This run uses the IHP SG13G2 PDK with a modified .lib file. The gates' delay, capacitance and power values were changed, so the results differ from those of the original IHP SG13G2. The other PDK files (.lef, .gds, wire RC) are unchanged.

==> config.mk <==
export PLATFORM = ihp-sg13g2
export DESIGN_NAME = wm8731_config_seq
export DESIGN_NICKNAME = d
export VERILOG_FILES = /design/src/rtl/wm8731_config_seq.sv
export SDC_FILE = /design/constraint.sdc
export NUM_CORES = 1
export LEC_CHECK = 0
export ABC_CLOCK_PERIOD_IN_PS = 1800
export BUFFER_PORTS_ARGS = -buffer_cell sg13g2_buf_2
export CORE_ASPECT_RATIO = 1.25
export CORE_MARGIN = 25
export CORE_UTILIZATION = 56
export CTS_CLUSTER_SIZE = 5
export DETAILED_ROUTE_END_ITERATION = 7
export GPL_TIMING_DRIVEN = 0
export HOLD_SLACK_MARGIN = 0.02
export LIB_FILES = /design/modified/sg13g2_stdcell_typ_1p20V_25C.lib
export PLACE_DENSITY = 0.81
export SYNTH_ARGS = -nofsm -noshare
export SYNTH_HDL_FRONTEND = slang
export SYNTH_SLANG_ARGS = --single-unit
==> constraint.sdc <==
create_clock -name clk -period 1.8 [get_ports clk]
set_input_delay 0.27 -clock clk [delete_from_list [all_inputs] [get_ports clk]]
set_output_delay 0.27 -clock clk [all_outputs]
set_load 0.01 [all_outputs]
==> src/rtl/wm8731_config_seq.sv <==
// Power-up configuration sequencer for the WM8731 codec: walks an 11-entry
// register table and issues one 24-bit write word per entry to the I2C controller.
module wm8731_config_seq #(
  parameter logic [7:0]  DEV_ADDR     = 8'h34,
  parameter int unsigned GAP_CYCLES   = 16,
  parameter int unsigned BUSY_TIMEOUT = 64
) (
  input  logic        clk,
  input  logic        reset,
  input  logic        start,
  input  logic        i2c_idle,
  output logic [23:0] i2c_data,
  output logic        wr_i2c,
  output logic        busy,
  output logic        done,
  output logic        error,
  output logic [3:0]  idx
);

  localparam int unsigned CNT_MAX = (GAP_CYCLES > BUSY_TIMEOUT) ? GAP_CYCLES : BUSY_TIMEOUT;
  localparam int          CNT_W   = $clog2(CNT_MAX + 1);

  localparam logic [CNT_W-1:0] GAP_LAST = CNT_W'(GAP_CYCLES - 1);
  localparam logic [CNT_W-1:0] TIMEOUT  = CNT_W'(BUSY_TIMEOUT);
  localparam logic [3:0]       LAST_IDX = 4'd10;

  typedef enum logic [2:0] {
    S_IDLE,
    S_CHECK,
    S_WAIT_BUSY,
    S_WAIT_IDLE,
    S_GAP,
    S_DONE,
    S_ERROR
  } state_t;

  state_t           state;
  logic [CNT_W-1:0] cnt;

  // Register table as constant logic; it is a ROM and needs no reset.
  function automatic logic [23:0] word_at(input logic [3:0] i);
    logic [6:0] r;
    logic [8:0] v;
    // NOTE: every path assigns r and v first, so the decode cannot hold state.
    r = 7'h00;
    v = 9'h000;
    case (i)
      4'd0:    begin r = 7'h0F; v = 9'h000; end
      4'd1:    begin r = 7'h00; v = 9'h017; end
      4'd2:    begin r = 7'h01; v = 9'h017; end
      4'd3:    begin r = 7'h02; v = 9'h079; end
      4'd4:    begin r = 7'h03; v = 9'h079; end
      4'd5:    begin r = 7'h04; v = 9'h012; end
      4'd6:    begin r = 7'h05; v = 9'h000; end
      4'd7:    begin r = 7'h06; v = 9'h000; end
      4'd8:    begin r = 7'h07; v = 9'h042; end
      4'd9:    begin r = 7'h08; v = 9'h000; end
      4'd10:   begin r = 7'h09; v = 9'h001; end
      default: begin r = 7'h00; v = 9'h000; end
    endcase
    return {DEV_ADDR, r, v};
  endfunction

  always_ff @(posedge clk or negedge reset) begin
    if (!reset) begin
      state    <= S_IDLE;
      cnt      <= '0;
      i2c_data <= '0;
      wr_i2c   <= 1'b0;
      busy     <= 1'b0;
      done     <= 1'b0;
      error    <= 1'b0;
      idx      <= '0;
    end else begin
      // NOTE: non-blocking default makes wr_i2c a one-clock pulse unless re-asserted below.
      wr_i2c <= 1'b0;
      case (state)
        S_IDLE, S_DONE, S_ERROR: begin
          if (start) begin
            idx      <= '0;
            i2c_data <= word_at(4'd0);
            busy     <= 1'b1;
            done     <= 1'b0;
            error    <= 1'b0;
            state    <= S_CHECK;
          end
        end
        S_CHECK: begin
          if (i2c_idle) begin
            wr_i2c <= 1'b1;
            cnt    <= '0;
            state  <= S_WAIT_BUSY;
          end
        end
        S_WAIT_BUSY: begin
          // A controller that never leaves idle has dropped the request.
          if (!i2c_idle) begin
            state <= S_WAIT_IDLE;
          end else if (cnt == TIMEOUT) begin
            busy  <= 1'b0;
            error <= 1'b1;
            state <= S_ERROR;
          end else begin
            cnt <= cnt + 1'b1;
          end
        end
        S_WAIT_IDLE: begin
          if (i2c_idle) begin
            cnt   <= '0;
            state <= S_GAP;
          end
        end
        S_GAP: begin
          if (cnt == GAP_LAST) begin
            if (idx == LAST_IDX) begin
              busy  <= 1'b0;
              done  <= 1'b1;
              state <= S_DONE;
            end else begin
              idx      <= idx + 1'b1;
              i2c_data <= word_at(idx + 1'b1);
              state    <= S_CHECK;
            end
          end else begin
            cnt <= cnt + 1'b1;
          end
        end
        default: state <= S_IDLE;
      endcase
    end
  end

endmodule

==> ihp-sg13g2_excerpts/config.mk <==
# Some lines of ihp-sg13g2/config.mk
# A value set with ?= is a default, which the design's own settings replace.
export DONT_USE_CELLS += \
sg13g2_lgcp_1 \
sg13g2_sighold \
sg13g2_slgcp_1 \
sg13g2_dfrbp_2
export IO_PLACER_V ?= Metal2
export IO_PLACER_H ?= Metal3
export MIN_ROUTING_LAYER    ?= Metal2
export MAX_ROUTING_LAYER    ?= Metal5
==> ihp-sg13g2_excerpts/tech.lef <==
# Some lines of ihp-sg13g2/lef/sg13g2_tech.lef
LAYER Metal2
  TYPE ROUTING ;
  DIRECTION VERTICAL ;
  PITCH 0.48 ;
  WIDTH 0.20 ;
END Metal2
LAYER Metal3
  TYPE ROUTING ;
  DIRECTION HORIZONTAL ;
  PITCH 0.42 ;
  WIDTH 0.20 ;
END Metal3
LAYER Metal4
  TYPE ROUTING ;
  DIRECTION VERTICAL ;
  PITCH 0.48 ;
  WIDTH 0.20 ;
END Metal4
LAYER Metal5
  TYPE ROUTING ;
  DIRECTION HORIZONTAL ;
  PITCH 0.42 ;
  WIDTH 0.20 ;
END Metal5
# Some lines of ihp-sg13g2/lef/sg13g2_stdcell.lef
SITE CoreSite
  CLASS CORE ;
  SIZE 0.48 BY 3.78 ;
END CoreSite
==> ihp-sg13g2_excerpts/setRC.tcl <==
# Some lines of ihp-sg13g2/setRC.tcl
# Resistance in kohm and capacitance in pF, per um of wire. Final timing uses extracted values instead.
set_layer_rc -layer Metal2 -resistance 2.53519E-03 -capacitance 1.69121E-04
set_layer_rc -layer Metal3 -resistance 1.54329E-03 -capacitance 1.82832E-04
set_layer_rc -layer Metal4 -resistance 6.31424E-04 -capacitance 1.66454E-04
set_layer_rc -layer Metal5 -resistance 6.84051E-04 -capacitance 8.57431E-05
set_wire_rc -signal -resistance 2.07259E-03 -capacitance 1.73072E-04
set_wire_rc -clock -resistance 2.48603E-03 -capacitance 1.44812E-04
==> ihp-sg13g2_excerpts/modified/cells.lib <==
/* Modified .lib (not the original IHP SG13G2 values) */
/* Excerpt of the modified library that the flow read. It holds, for a selection of cell families,
   the type with the most instances after synthesis (run 1). Some cells of the worst setup path
   after layout (run 1) are included. Some of that path's arcs have their delay table, with only the
   index points near the path's slews and loads. Where several tables fit an arc's edges, the
   slowest sets its delay; tables that set no delay on this path are left out. Further tables are
   examples, with their first few index points only. Everything else is left out. */
/* /design/modified/sg13g2_stdcell_typ_1p20V_25C.lib (modified) */
library (sg13g2_stdcell_typ_1p20V_25C) {
  delay_model : table_lookup;
  capacitive_load_unit (1,pf);
  leakage_power_unit : "1pW";
  time_unit : "1ns";
  voltage_unit : "1V";
  nom_voltage : 1.2;
  power_lut_template (POWER_7x7ds1) {
    variable_1 : input_transition_time;
    variable_2 : total_output_net_capacitance;
  }
  lu_table_template (TIMING_DELAY_7x7ds1) {
    variable_1 : input_net_transition;
    variable_2 : total_output_net_capacitance;
  }
  power_lut_template (passive_POWER_7x1ds1) {
    variable_1 : input_transition_time;
  }
  cell (sg13g2_a21oi_1) {
    area : 9.072;
    cell_leakage_power : 106.464;
    pin (Y) {
      direction : "output";
      function : "!((A1*A2)+B1)";
      max_capacitance : 0.3;
      timing () {
        related_pin : "A2";
        timing_sense : negative_unate;
        timing_type : combinational;
        cell_rise (TIMING_DELAY_7x7ds1) {
          index_1 ("0.0186, 0.0966");
          index_2 ("0.0234, 0.039, 0.0648");
          values ( \
            "0.255438, 0.379213, 0.583908", \
            "0.300903, 0.424871, 0.629496" \
          );
        }
      }
    }
    pin (A1) {
      direction : "input";
      capacitance : 0.00283308;
    }
    pin (A2) {
      direction : "input";
      capacitance : 0.00286652;
    }
    pin (B1) {
      direction : "input";
      capacitance : 0.00270559;
    }
  }
  cell (sg13g2_and2_1) {
    area : 9.072;
    cell_leakage_power : 121.097;
    pin (X) {
      direction : "output";
      function : "(A*B)";
      max_capacitance : 0.3;
      timing () {
        related_pin : "A";
        timing_sense : positive_unate;
        timing_type : combinational;
        cell_rise (TIMING_DELAY_7x7ds1) {
          index_1 ("0.0186, 0.0966, 0.174");
          index_2 ("0.001, 0.0234, 0.039");
          values ( \
            "0.0550269, 0.112118, 0.148392", \
            "0.0817444, 0.139643, 0.175854", \
            "0.0992771, 0.157862, 0.19426" \
          );
        }
      }
    }
    pin (A) {
      direction : "input";
      capacitance : 0.00269511;
    }
    pin (B) {
      direction : "input";
      capacitance : 0.00268829;
    }
  }
  cell (sg13g2_buf_1) {
    area : 7.2576;
    cell_leakage_power : 133.484;
    pin (X) {
      direction : "output";
      function : "A";
      max_capacitance : 0.3;
      internal_power () {
        related_pin : "A";
        rise_power (POWER_7x7ds1) {
          index_1 ("0.0186, 0.0966");
          index_2 ("0.001, 0.0234");
          values ( \
            "0.00782876, 0.00839046", \
            "0.00745698, 0.00791738" \
          );
        }
      }
    }
    pin (A) {
      direction : "input";
      capacitance : 0.00187861;
    }
  }
  cell (sg13g2_buf_2) {
    area : 9.072;
    pin (X) {
      direction : "output";
      function : "A";
      max_capacitance : 0.6;
      timing () {
        related_pin : "A";
        timing_sense : positive_unate;
        timing_type : combinational;
        cell_fall (TIMING_DELAY_7x7ds1) {
          index_1 ("0.0186, 0.0966, 0.174");
          index_2 ("0.001, 0.0468, 0.078, 0.1296");
          values ( \
            "0.0683734, 0.137276, 0.176631, 0.241007", \
            "0.109008, 0.179367, 0.218817, 0.283154", \
            "0.135724, 0.208216, 0.247837, 0.312163" \
          );
        }
      }
    }
    pin (A) {
      direction : "input";
      capacitance : 0.00217399;
    }
  }
  cell (sg13g2_buf_8) {
    area : 23.5872;
    pin (X) {
      direction : "output";
      function : "A";
      max_capacitance : 2.4;
      timing () {
        related_pin : "A";
        timing_sense : positive_unate;
        timing_type : combinational;
        cell_fall (TIMING_DELAY_7x7ds1) {
          index_1 ("0.0186, 0.0966, 0.174, 0.3294");
          index_2 ("0.001, 0.1872");
          values ( \
            "0.0706057, 0.144014", \
            "0.112222, 0.186985", \
            "0.139929, 0.217116", \
            "0.179955, 0.262616" \
          );
        }
      }
    }
    pin (A) {
      direction : "input";
      capacitance : 0.0071096;
    }
  }
  cell (sg13g2_dfrbpq_1) {
    area : 48.9888;
    cell_leakage_power : 694.302;
    pin (Q) {
      direction : "output";
      function : "IQ";
      max_capacitance : 0.3;
      timing () {
        related_pin : "CLK";
        timing_sense : non_unate;
        timing_type : rising_edge;
        cell_rise (TIMING_DELAY_7x7ds1) {
          index_1 ("0.0186, 0.0966");
          index_2 ("0.001, 0.0234, 0.039");
          values ( \
            "0.12505, 0.177245, 0.211898", \
            "0.155106, 0.207762, 0.242507" \
          );
        }
      }
    }
    pin (CLK) {
      direction : "input";
      capacitance : 0.00265889;
      internal_power () {
        rise_power (passive_POWER_7x1ds1) {
          index_1 ("0.0186, 0.0966");
          values ( \
            "0.0164597, 0.0158841" \
          );
        }
      }
    }
    pin (D) {
      direction : "input";
      capacitance : 0.00136284;
    }
    pin (RESET_B) {
      direction : "input";
      capacitance : 0.00488319;
    }
    ff (IQ,IQN) {
      clear : "RESET_B'";
      clocked_on : "CLK";
      next_state : "D";
    }
  }
  cell (sg13g2_inv_1) {
    area : 5.4432;
    cell_leakage_power : 51.0326;
    pin (Y) {
      direction : "output";
      function : "!(A)";
      max_capacitance : 0.3;
      timing () {
        related_pin : "A";
        timing_sense : negative_unate;
        timing_type : combinational;
        cell_rise (TIMING_DELAY_7x7ds1) {
          index_1 ("0.0186, 0.0966, 0.174");
          index_2 ("0.001, 0.0234, 0.039");
          values ( \
            "0.0150122, 0.0619747, 0.09354", \
            "0.0290784, 0.0929867, 0.12581", \
            "0.0361053, 0.117552, 0.154203" \
          );
        }
      }
    }
    pin (A) {
      direction : "input";
      capacitance : 0.0030395;
    }
  }
  cell (sg13g2_mux2_2) {
    area : 19.9584;
    cell_leakage_power : 324.757;
    pin (X) {
      direction : "output";
      function : "(!S*A0)+(S*A1)";
      max_capacitance : 0.6;
      timing () {
        related_pin : "S";
        timing_sense : negative_unate;
        timing_type : combinational;
        when : "(A0 * !A1)";
        cell_rise (TIMING_DELAY_7x7ds1) {
          index_1 ("0.0186, 0.0966");
          index_2 ("0.001, 0.0468, 0.078");
          values ( \
            "0.119939, 0.192969, 0.234402", \
            "0.151372, 0.22446, 0.265937" \
          );
        }
      }
    }
    pin (A0) {
      direction : "input";
      capacitance : 0.00230083;
    }
    pin (A1) {
      direction : "input";
      capacitance : 0.00238647;
    }
    pin (S) {
      direction : "input";
      capacitance : 0.00418501;
    }
  }
  cell (sg13g2_nand2_1) {
    area : 7.2576;
    cell_leakage_power : 51.9972;
    pin (Y) {
      direction : "output";
      function : "!(A*B)";
      max_capacitance : 0.3;
      timing () {
        related_pin : "A";
        timing_sense : negative_unate;
        timing_type : combinational;
        cell_rise (TIMING_DELAY_7x7ds1) {
          index_1 ("0.0186, 0.0966, 0.174");
          index_2 ("0.001, 0.0234");
          values ( \
            "0.0222636, 0.0851231", \
            "0.0428315, 0.126923", \
            "0.0530957, 0.160042" \
          );
        }
      }
    }
    pin (A) {
      direction : "input";
      capacitance : 0.00357855;
    }
    pin (B) {
      direction : "input";
      capacitance : 0.00369287;
    }
  }
  cell (sg13g2_nor2_1) {
    area : 7.2576;
    cell_leakage_power : 66.3388;
    pin (Y) {
      direction : "output";
      function : "!(A+B)";
      max_capacitance : 0.3;
    }
    pin (A) {
      direction : "input";
      capacitance : 0.00307109;
    }
    pin (B) {
      direction : "input";
      capacitance : 0.00294825;
    }
  }
  cell (sg13g2_nor2_2) {
    area : 10.8864;
    pin (Y) {
      direction : "output";
      function : "!(A+B)";
      max_capacitance : 0.3;
      timing () {
        related_pin : "A";
        timing_sense : negative_unate;
        timing_type : combinational;
        cell_fall (TIMING_DELAY_7x7ds1) {
          index_1 ("0.3294, 0.6408");
          index_2 ("0.001, 0.0234");
          values ( \
            "0.105967, 0.207094", \
            "0.139012, 0.281878" \
          );
        }
      }
    }
    pin (A) {
      direction : "input";
      capacitance : 0.00586135;
    }
    pin (B) {
      direction : "input";
      capacitance : 0.00566036;
    }
  }
  cell (sg13g2_o21ai_1) {
    area : 9.072;
    cell_leakage_power : 87.3816;
    pin (Y) {
      direction : "output";
      function : "!((A1+A2)*B1)";
      max_capacitance : 0.3;
      timing () {
        related_pin : "A2";
        timing_sense : negative_unate;
        timing_type : combinational;
        cell_fall (TIMING_DELAY_7x7ds1) {
          index_1 ("0.0966, 0.174");
          index_2 ("0.001, 0.0234");
          values ( \
            "0.0456729, 0.123181", \
            "0.054948, 0.144286" \
          );
        }
      }
      internal_power () {
        related_pin : "B1";
        rise_power (POWER_7x7ds1) {
          index_1 ("0.0186, 0.0966");
          index_2 ("0.001, 0.0234, 0.039");
          values ( \
            "0.00255469, 0.00332939, 0.00331789", \
            "0.00232333, 0.00297335, 0.00303214" \
          );
        }
      }
    }
    pin (A1) {
      direction : "input";
      capacitance : 0.0032704;
    }
    pin (A2) {
      direction : "input";
      capacitance : 0.00324038;
    }
    pin (B1) {
      direction : "input";
      capacitance : 0.00311334;
    }
  }
  cell (sg13g2_or4_1) {
    area : 14.5152;
    cell_leakage_power : 121.627;
    pin (X) {
      direction : "output";
      function : "(A+B+C+D)";
      max_capacitance : 0.3;
      timing () {
        related_pin : "A";
        timing_sense : positive_unate;
        timing_type : combinational;
        cell_rise (TIMING_DELAY_7x7ds1) {
          index_1 ("0.0186, 0.0966");
          index_2 ("0.001, 0.0234, 0.039");
          values ( \
            "0.068901, 0.139935, 0.185004", \
            "0.112843, 0.18372, 0.228804" \
          );
        }
      }
    }
    pin (A) {
      direction : "input";
      capacitance : 0.00217379;
    }
    pin (B) {
      direction : "input";
      capacitance : 0.00209761;
    }
    pin (C) {
      direction : "input";
      capacitance : 0.00207009;
    }
    pin (D) {
      direction : "input";
      capacitance : 0.00200112;
    }
  }
  cell (sg13g2_tielo) {
    area : 7.2576;
    cell_leakage_power : 72.8885;
    pin (L_LO) {
      direction : "output";
      function : "0";
    }
  }
  cell (sg13g2_xnor2_1) {
    area : 14.5152;
    cell_leakage_power : 142.18;
    pin (Y) {
      direction : "output";
      function : "!(A^B)";
      max_capacitance : 0.3;
      timing () {
        related_pin : "A";
        timing_sense : non_unate;
        timing_type : combinational;
        cell_rise (TIMING_DELAY_7x7ds1) {
          index_1 ("0.0186, 0.0966, 0.174");
          index_2 ("0.001, 0.0234, 0.039");
          values ( \
            "0.0386212, 0.132355, 0.196206", \
            "0.0581758, 0.155194, 0.219304", \
            "0.0703235, 0.174921, 0.239585" \
          );
        }
      }
    }
    pin (A) {
      direction : "input";
      capacitance : 0.0047223;
    }
    pin (B) {
      direction : "input";
      capacitance : 0.00427418;
    }
  }
}
The following results are with the modified .lib, not the original.
## The excerpt's cells in the synthesized netlist (run 1)

Instances and area:

| library cell | number | area (um^2) |
|---|---|---|
| o21ai_1 | 30 | 272.2 |
| dfrbpq_1 | 29 | 1420.7 |
| buf_1 | 20 | 145.2 |
| nor2_1 | 18 | 130.6 |
| a21oi_1 | 13 | 117.9 |
| inv_1 | 13 | 70.8 |
| nand2_1 | 12 | 87.1 |
| mux2_2 | 6 | 119.8 |
| and2_1 | 5 | 45.4 |
| buf_8 | 3 | 70.8 |
| or4_1 | 2 | 29.0 |
| buf_2 | 2 | 18.1 |
| xnor2_1 | 1 | 14.5 |
| nor2_2 | 1 | 10.9 |
| tielo | 1 | 7.3 |
| types not in the excerpt (15) | 52 | 593.2 |
| all cells | 208 | 3153.3 |

## Worst setup path after layout (run 1), arc by arc

Extracted parasitics: loads include the wires, and delays are computed at the effective capacitance, not at the whole load.

| start of the path | value |
|---|---|
| path type | flip-flop to flip-flop |
| clock arrival at the launching flip-flop | 0.2398 ns |

Arc by arc:

| library cell | arc | edges | input wire delay (ns) | input transition (ns) | load (pF) | arc delay (ns) |
|---|---|---|---|---|---|---|
| dfrbpq_1 | CLK->Q | rise->rise | 0.0000 | 0.0398 | 0.0080 | 0.1496 |
| buf_2 | A->X | rise->rise | 0.0001 | 0.0341 | 0.0108 | 0.0880 |
| buf_1 | A->X | rise->rise | 0.0001 | 0.0374 | 0.0369 | 0.1802 |
| nor2b_1 | B_N->Y | rise->rise | 0.0004 | 0.1744 | 0.0073 | 0.2115 |
| o21ai_1 | A2->Y | rise->fall | 0.0001 | 0.1057 | 0.0037 | 0.0562 |
| a21oi_1 | A2->Y | fall->rise | 0.0000 | 0.0323 | 0.0299 | 0.3150 |
| nor2_2 | A->Y | rise->fall | 0.0002 | 0.3638 | 0.0128 | 0.1654 |
| buf_8 | A->X | fall->fall | 0.0001 | 0.1137 | 0.0160 | 0.1244 |
| buf_2 | A->X | fall->fall | 0.0001 | 0.0279 | 0.0480 | 0.1429 |
| mux2_2 | S->X | fall->rise | 0.0016 | 0.0921 | 0.0048 | 0.1556 |

| end of the path | value |
|---|---|
| arrival time | 1.8311 ns |
| data required time | 1.9465 ns |
| setup slack | 0.1153 ns |

The following results are with the modified .lib, not the original.
==> flow_summary.ini, run 1 <==
[grt]
grt_pass1_vias = 1518
antenna_found_initial = 0
grt_pass1_wl_microns = 9340
track_usage = 0.0554
overflow = 0
grt_max_degree = 9

[power]
seqPwrFrac = 0.549
total_power_w = 0.00298
p_clk_frac = 0.136
ir_drop_v = 0.00760
netSwitchingPower_w = 0.000631
switching_share = 0.212
p_comb_frac = 0.315
power_density_nw_per_um2 = 807
p_leak_nw = 141
p_int_w = 0.00235

[die]
start_util = 0.600
die_w_microns = 117
die_y_microns = 134
rows = 21
die_area_sq_um = 15700
core_sq_um = 5260
tap_cells = 0
ios = 36

[yosys]
avgSynthCellArea_sq_um = 15.2
synth_area_sq_um = 3150
synth.distinct_cells = 30
synth_warnings = 1
synth-seq-cells = 29
postSynthCellCount = 208
ys_seq_area_frac = 0.451
synthFlopType = dfrbpq_1

[detailed_routing]
ant_nets = 0
route.vias.total = 1595
drt_iter0_drc = 116
wl_per_cell_microns = 22.2
drc = 0
viasPerCell = 5.95
drt_first_pass_iters = 4
routed_wl_microns = 5950

[timing]
slew_headroom = 0.855
post-route-period-util = 0.936
period_minus_slack_ns = 1.68
maxSlewViolCount = 0
worst_slew_pin_slew_ns = 0.364
finalSetupViolations = 0
rsz0062_at_grt = false
fmax_mhz = 594
fin_skew_ns = 0.00453
hold_viol = 0
worst_slack_ns = 0.115
drv_fanout = 0

[run_status]
outcome = finished, final reports clean

[cts]
clock_latency_ns = 0.24
root_buffer = buf_4
htree_levels = 3
cts.sinks = 29
cts_max_path_buffers = 2
cts_tree = built
cts_hold_buffers = 0
numCtsBuffers = 9
clkTransAtPathRegs_ns = 0.04

[placement]
dpl.hpwl_microns = 4580
port_buffers = 25
gp_congestion = 0.508
place_ws_ns = -0.234

[final_layout]
nets = 271
final_common_cell = buf_1
drive_above_1_share = 0.187
num_antenna_cells = 0
areaGrowthSynthToFinish_pct = 17.2
final_cell_mix = buf_1 (33), o21ai_1 (30), dfrbpq_1 (29)

[critical_path]
cp_max_fo = 8
worstSetupPathType = flip-flop to flip-flop
r2r_cells = 9
r2r-end = i2c_data[2]$_DFFE_PN0P_
critPathSlowestCell = a21oi_1
worstPathRequired_ns = 1.95
worstPathArrival_ns = 1.83
worstPathCellList = buf_2 > buf_1 > nor2b_1 > o21ai_1 > a21oi_1 > nor2_2 > buf_8 > buf_2 > mux2_2
slowest_delay_ns = 0.31
reg2reg_slack_ns = 0.12
start_kind = flip-flop
cp_num_buf_inv = 4
cp_common_cell = buf_2
crit_family = buffers and inverters
end_kind = flip-flop
worstReg2RegStart = state[0]$_DFFE_PN0P_

[hold_path]
hp-class = primary input to asynchronous set/reset pin

[run]
maxCapViolCount = 0
[how the worst max path moves through the flow]
stage	end	slack (ns)	startpoint	depth (start not counted)
5_1_grt	i2c_data[2]$_DFFE_PN0P_	0.01	cnt[0]$_DFFE_PN0P_	9
3_5_place_dp	i2c_data[2]$_DFFE_PN0P_	-0.23	cnt[0]$_DFFE_PN0P_	9
2_1_floorplan	i2c_data[2]$_DFFE_PN0P_	0.42	cnt[1]$_DFFE_PN0P_	7
3_3_place_gp	i2c_data[9]$_DFFE_PN0P_	0.20	cnt[1]$_DFFE_PN0P_	7
4_1_cts	i2c_data[2]$_DFFE_PN0P_	0.02	cnt[0]$_DFFE_PN0P_	9
6_report	i2c_data[2]$_DFFE_PN0P_	0.12	state[0]$_DFFE_PN0P_	9
[routing by layer]
metal	global-route usage	vias to the layer above	routed length (microns)
Metal1	-	834	-
Metal5	0	-	0
Metal3	0.0876	37	2700
Metal4	0	0	157
Metal2	0.141	724	3090
[state kept, by name (all words and copies together) (netlist names)]
signal,cells
error,1
busy,1
done,1
idx,4
state,3
i2c_data,11
wr_i2c,1
cnt,7
[power groups by stage]
stage               logic [W]  registers [W]  clock network (W)
floorplan            0.000669        0.00166                  0
finish               0.000941        0.00164           0.000404
detailed placement   0.000927        0.00165                  0
global placement     0.000886        0.00165                  0
CTS                  0.000934        0.00164           0.000414
global route          0.00102        0.00165           0.000446
[repair_timing]
| action | CTS | global route |
|---|---|---|
| gates cloned | 0 | 0 |
| setup buffers | 2 | 0 |
| pin swaps | 2 | 1 |
| endpoints found under the setup margin | 8 | 7 |
| resized for setup | 0 | 1 |
[synth_stat cells (2+ instances only)]
library cell	count	area share
a21o_1	5	0.020
a21oi_1	13	0.037
a221oi_1	2	0.0092
a22oi_1	4	0.014
and2_1	5	0.014
buf_1	20	0.046
buf_2	2	0.0058
buf_8	3	0.022
dfrbpq_1	29	0.45
inv_1	13	0.022
mux2_1	4	0.023
mux2_2	6	0.038
nand2_1	12	0.028
nand2b_1	6	0.017
nand3_1	5	0.014
nand3b_1	3	0.012
nand4_1	3	0.010
nor2_1	18	0.041
nor2b_1	7	0.020
nor3_1	8	0.023
o21ai_1	30	0.086
or4_1	2	0.0092
[stage by stage]
| step | cells | util | area [sq um] | hold slack, ns | TNS [ns] |
|---|---|---|---|---|---|
| after global routing | 268 | 0.703 | 3700 | 0.183 | 0 |
| after floorplan | 217 | - | 3220 | 0.231 | 0 |
| after detailed placement | 254 | 0.672 | 3530 | 0.252 | -1.59 |
| final | 268 | 0.703 | 3700 | 0.212 | 0 |
| after CTS | 268 | 0.703 | 3690 | 0.207 | 0 |
| after global placement | 242 | 0.655 | 3450 | 0.246 | 0 |
[final cells by class]
class | count | area, sq um
repair buffers | 39 | 330
inverters | 13 | 70.8
multi-input cells | 140 | 1420
flip-flops and latches | 29 | 1420
tie cells | 10 | 72.6
clock inverters | 3 | 16.3
plain buffers | 25 | 234
fillers | 263 | 1560
clock buffers | 9 | 131
[cells by family (layout without fill, tap and decap cells)]
group | Yosys count | after routing | share of synthesized area
other | 1 | 10 | 0.00230
multiplexers | 10 | 10 | 0.0610
AO/OA/AOI/OAI | 54 | 54 | 0.167
AND/OR/NAND/NOR | 74 | 74 | 0.213
flip-flops | 29 | 29 | 0.451
XOR/XNOR | 2 | 2 | 0.00921
buffers and inverters | 38 | 89 | 0.0967
Note: power is estimated with default switching activity, not from simulation.
==> run 2, diff against run 1 <==
- BUFFER_PORTS_ARGS: -buffer_cell sg13g2_buf_2 -> -buffer_cell sg13g2_buf_1
The following results are with the modified .lib, not the original.
==> flow_summary.ini, run 2 (synthesis gave the netlist of run 1 again) <==
[cts]
numCtsBuffers = 9
cts_hold_buffers = 0
root_buffer = buf_4
clkTransAtPathRegs_ns = 0.04
cts_max_path_buffers = 2
clock_latency_ns = 0.24
htree_levels = 3
cts.sinks = 29
cts_tree = built

[detailed_routing]
wl_metal3_microns = 2680
viasPerCell = 5.96
routed_wl_microns = 6020
drc = 0
route.vias.total = 1603
wl_metal4_microns = 277
drt_iter0_drc = 156
drt_first_pass_iters = 4
ant_nets = 0
wl_per_cell_microns = 22.4
wl_metal2_microns = 3060

[critical_path]
reg2reg_slack_ns = 0.15
end_kind = flip-flop
worstSetupPathType = flip-flop to flip-flop
cp-endpoint = i2c_data[2]$_DFFE_PN0P_
worstPathRequired_ns = 1.94
worstReg2RegStart = cnt[0]$_DFFE_PN0P_
r2r-end = i2c_data[2]$_DFFE_PN0P_
crit_start = cnt[0]$_DFFE_PN0P_
cp_max_fo = 8
worstPathArrival_ns = 1.79
start_kind = flip-flop
r2r_cells = 9

[timing]
drv_fanout = 0
fmax_mhz = 605
finalSetupTns_ns = 0
fin_skew_ns = 0.00942
rsz0062_at_grt = false
period_minus_slack_ns = 1.65
hold_viol = 0
finalSetupViolations = 0
maxSlewViolCount = 0
slew_headroom = 0.874
worst_slew_pin_slew_ns = 0.316
post-route-period-util = 0.918

[final_layout]
multi_input_area_sq_um = 1430
drive_above_1_share = 0.0967
fin_cells = 269
ff_latch_area_sq_um = 1420
final_common_cell = buf_1
largest_reg_flops = 11
areaGrowthSynthToFinish_pct = 16.2
fin_area_sq_um = 3660
fillers = 266
num_antenna_cells = 0
nets = 272
top_register = i2c_data
reg_top3 = i2c_data x11, cnt x7, idx x4
final_cell_mix = buf_1 (59), o21ai_1 (30), dfrbpq_1 (29)

[placement]
dpl.hpwl_microns = 4650
placed_cell_area_sq_um = 3490
port_buffers = 25
place_inst = 255
gp_congestion = 0.508

[power]
ir_drop_v = 0.00606
power_density_nw_per_um2 = 809
p_leak_nw = 142

[die]
ios = 36
die_y_microns = 134
core_sq_um = 5260
tap_cells = 0
rows = 21
die_w_microns = 117
start_util = 0.600
die_area_sq_um = 15700

[grt]
grt_pass1_wl_microns = 9420
grt_pass1_vias = 1512
overflow = 0
antenna_found_initial = 0
track_usage = 0.0549
grt_max_degree = 9

[hold_path]
hp-class = flip-flop to flip-flop

[run]
maxCapViolCount = 0

[run_status]
outcome = finished, final reports clean
## run 2: what timing repair did
item / 4_1_cts / 5_1_grt
pin swaps: 2 / 1
setup endpoints to repair: 10 / 8
setup buffers: 2 / 0
hold endpoints to repair: 0 / 0
resized for setup: 0 / 2
## run 2: worst min path at each step
stage,from,to,cells past startpoint
global placement,cnt[2]$_DFFE_PN0P_,cnt[2]$_DFFE_PN0P_,2
CTS,cnt[2]$_DFFE_PN0P_,cnt[2]$_DFFE_PN0P_,2
floorplan,cnt[2]$_DFFE_PN0P_,cnt[2]$_DFFE_PN0P_,2
global route,i2c_data[5]$_DFFE_PN0P_,i2c_data[5]$_DFFE_PN0P_,1
detailed placement,cnt[2]$_DFFE_PN0P_,cnt[2]$_DFFE_PN0P_,2
finish,i2c_data[1]$_DFFE_PN0P_,i2c_data[1]$_DFFE_PN0P_,1
## run 2: power by group
group          total (W)  switching (W)  internal, W
Clock           0.000406       0.000149     0.000256
Combinational   0.000921       0.000433     0.000488
Sequential       0.00164      0.0000545      0.00158
## run 2: final cells by class
type,instances,share of cell area
clock inverters,3,0.00446
repair buffers,40,0.0797
multi-input cells,140,0.389
inverters,13,0.0193
tie cells,10,0.0198
clock buffers,9,0.0357
flip-flops and latches,29,0.388
plain buffers,25,0.0639
## run 2: critical path, stage by stage, from the launching register on
cell      delay [ns]
dfrbpq_1        0.15
buf_8           0.07
buf_1           0.16
nand4_1         0.18
nor4_2          0.22
a21oi_1         0.19
nor2_2          0.13
buf_8           0.12
buf_2           0.14
mux2_2          0.19
## run 2: routing by layer
metal | track usage | share of wire | vias up
Metal5 | 0 | 0.00050 | -
Metal2 | 0.147 | 0.51 | 697
Metal3 | 0.0801 | 0.45 | 66
Metal4 | 0.000907 | 0.046 | 2
Metal1 | - | - | 838
## run 2: metrics by stage
| stage | power, W | setup WS (ns) | utilization | hold WS [ns] |
|---|---|---|---|---|
| after CTS | 0.00297 | 0.0208 | 0.695 | 0.265 |
| after global placement | 0.00251 | 0.199 | 0.647 | 0.247 |
| after detailed placement | 0.00256 | -0.261 | 0.665 | 0.252 |
| after floorplan | 0.00233 | 0.424 | - | 0.231 |
| after global routing | 0.00309 | 0.0221 | 0.697 | 0.279 |
| final | 0.00297 | 0.147 | 0.697 | 0.265 |
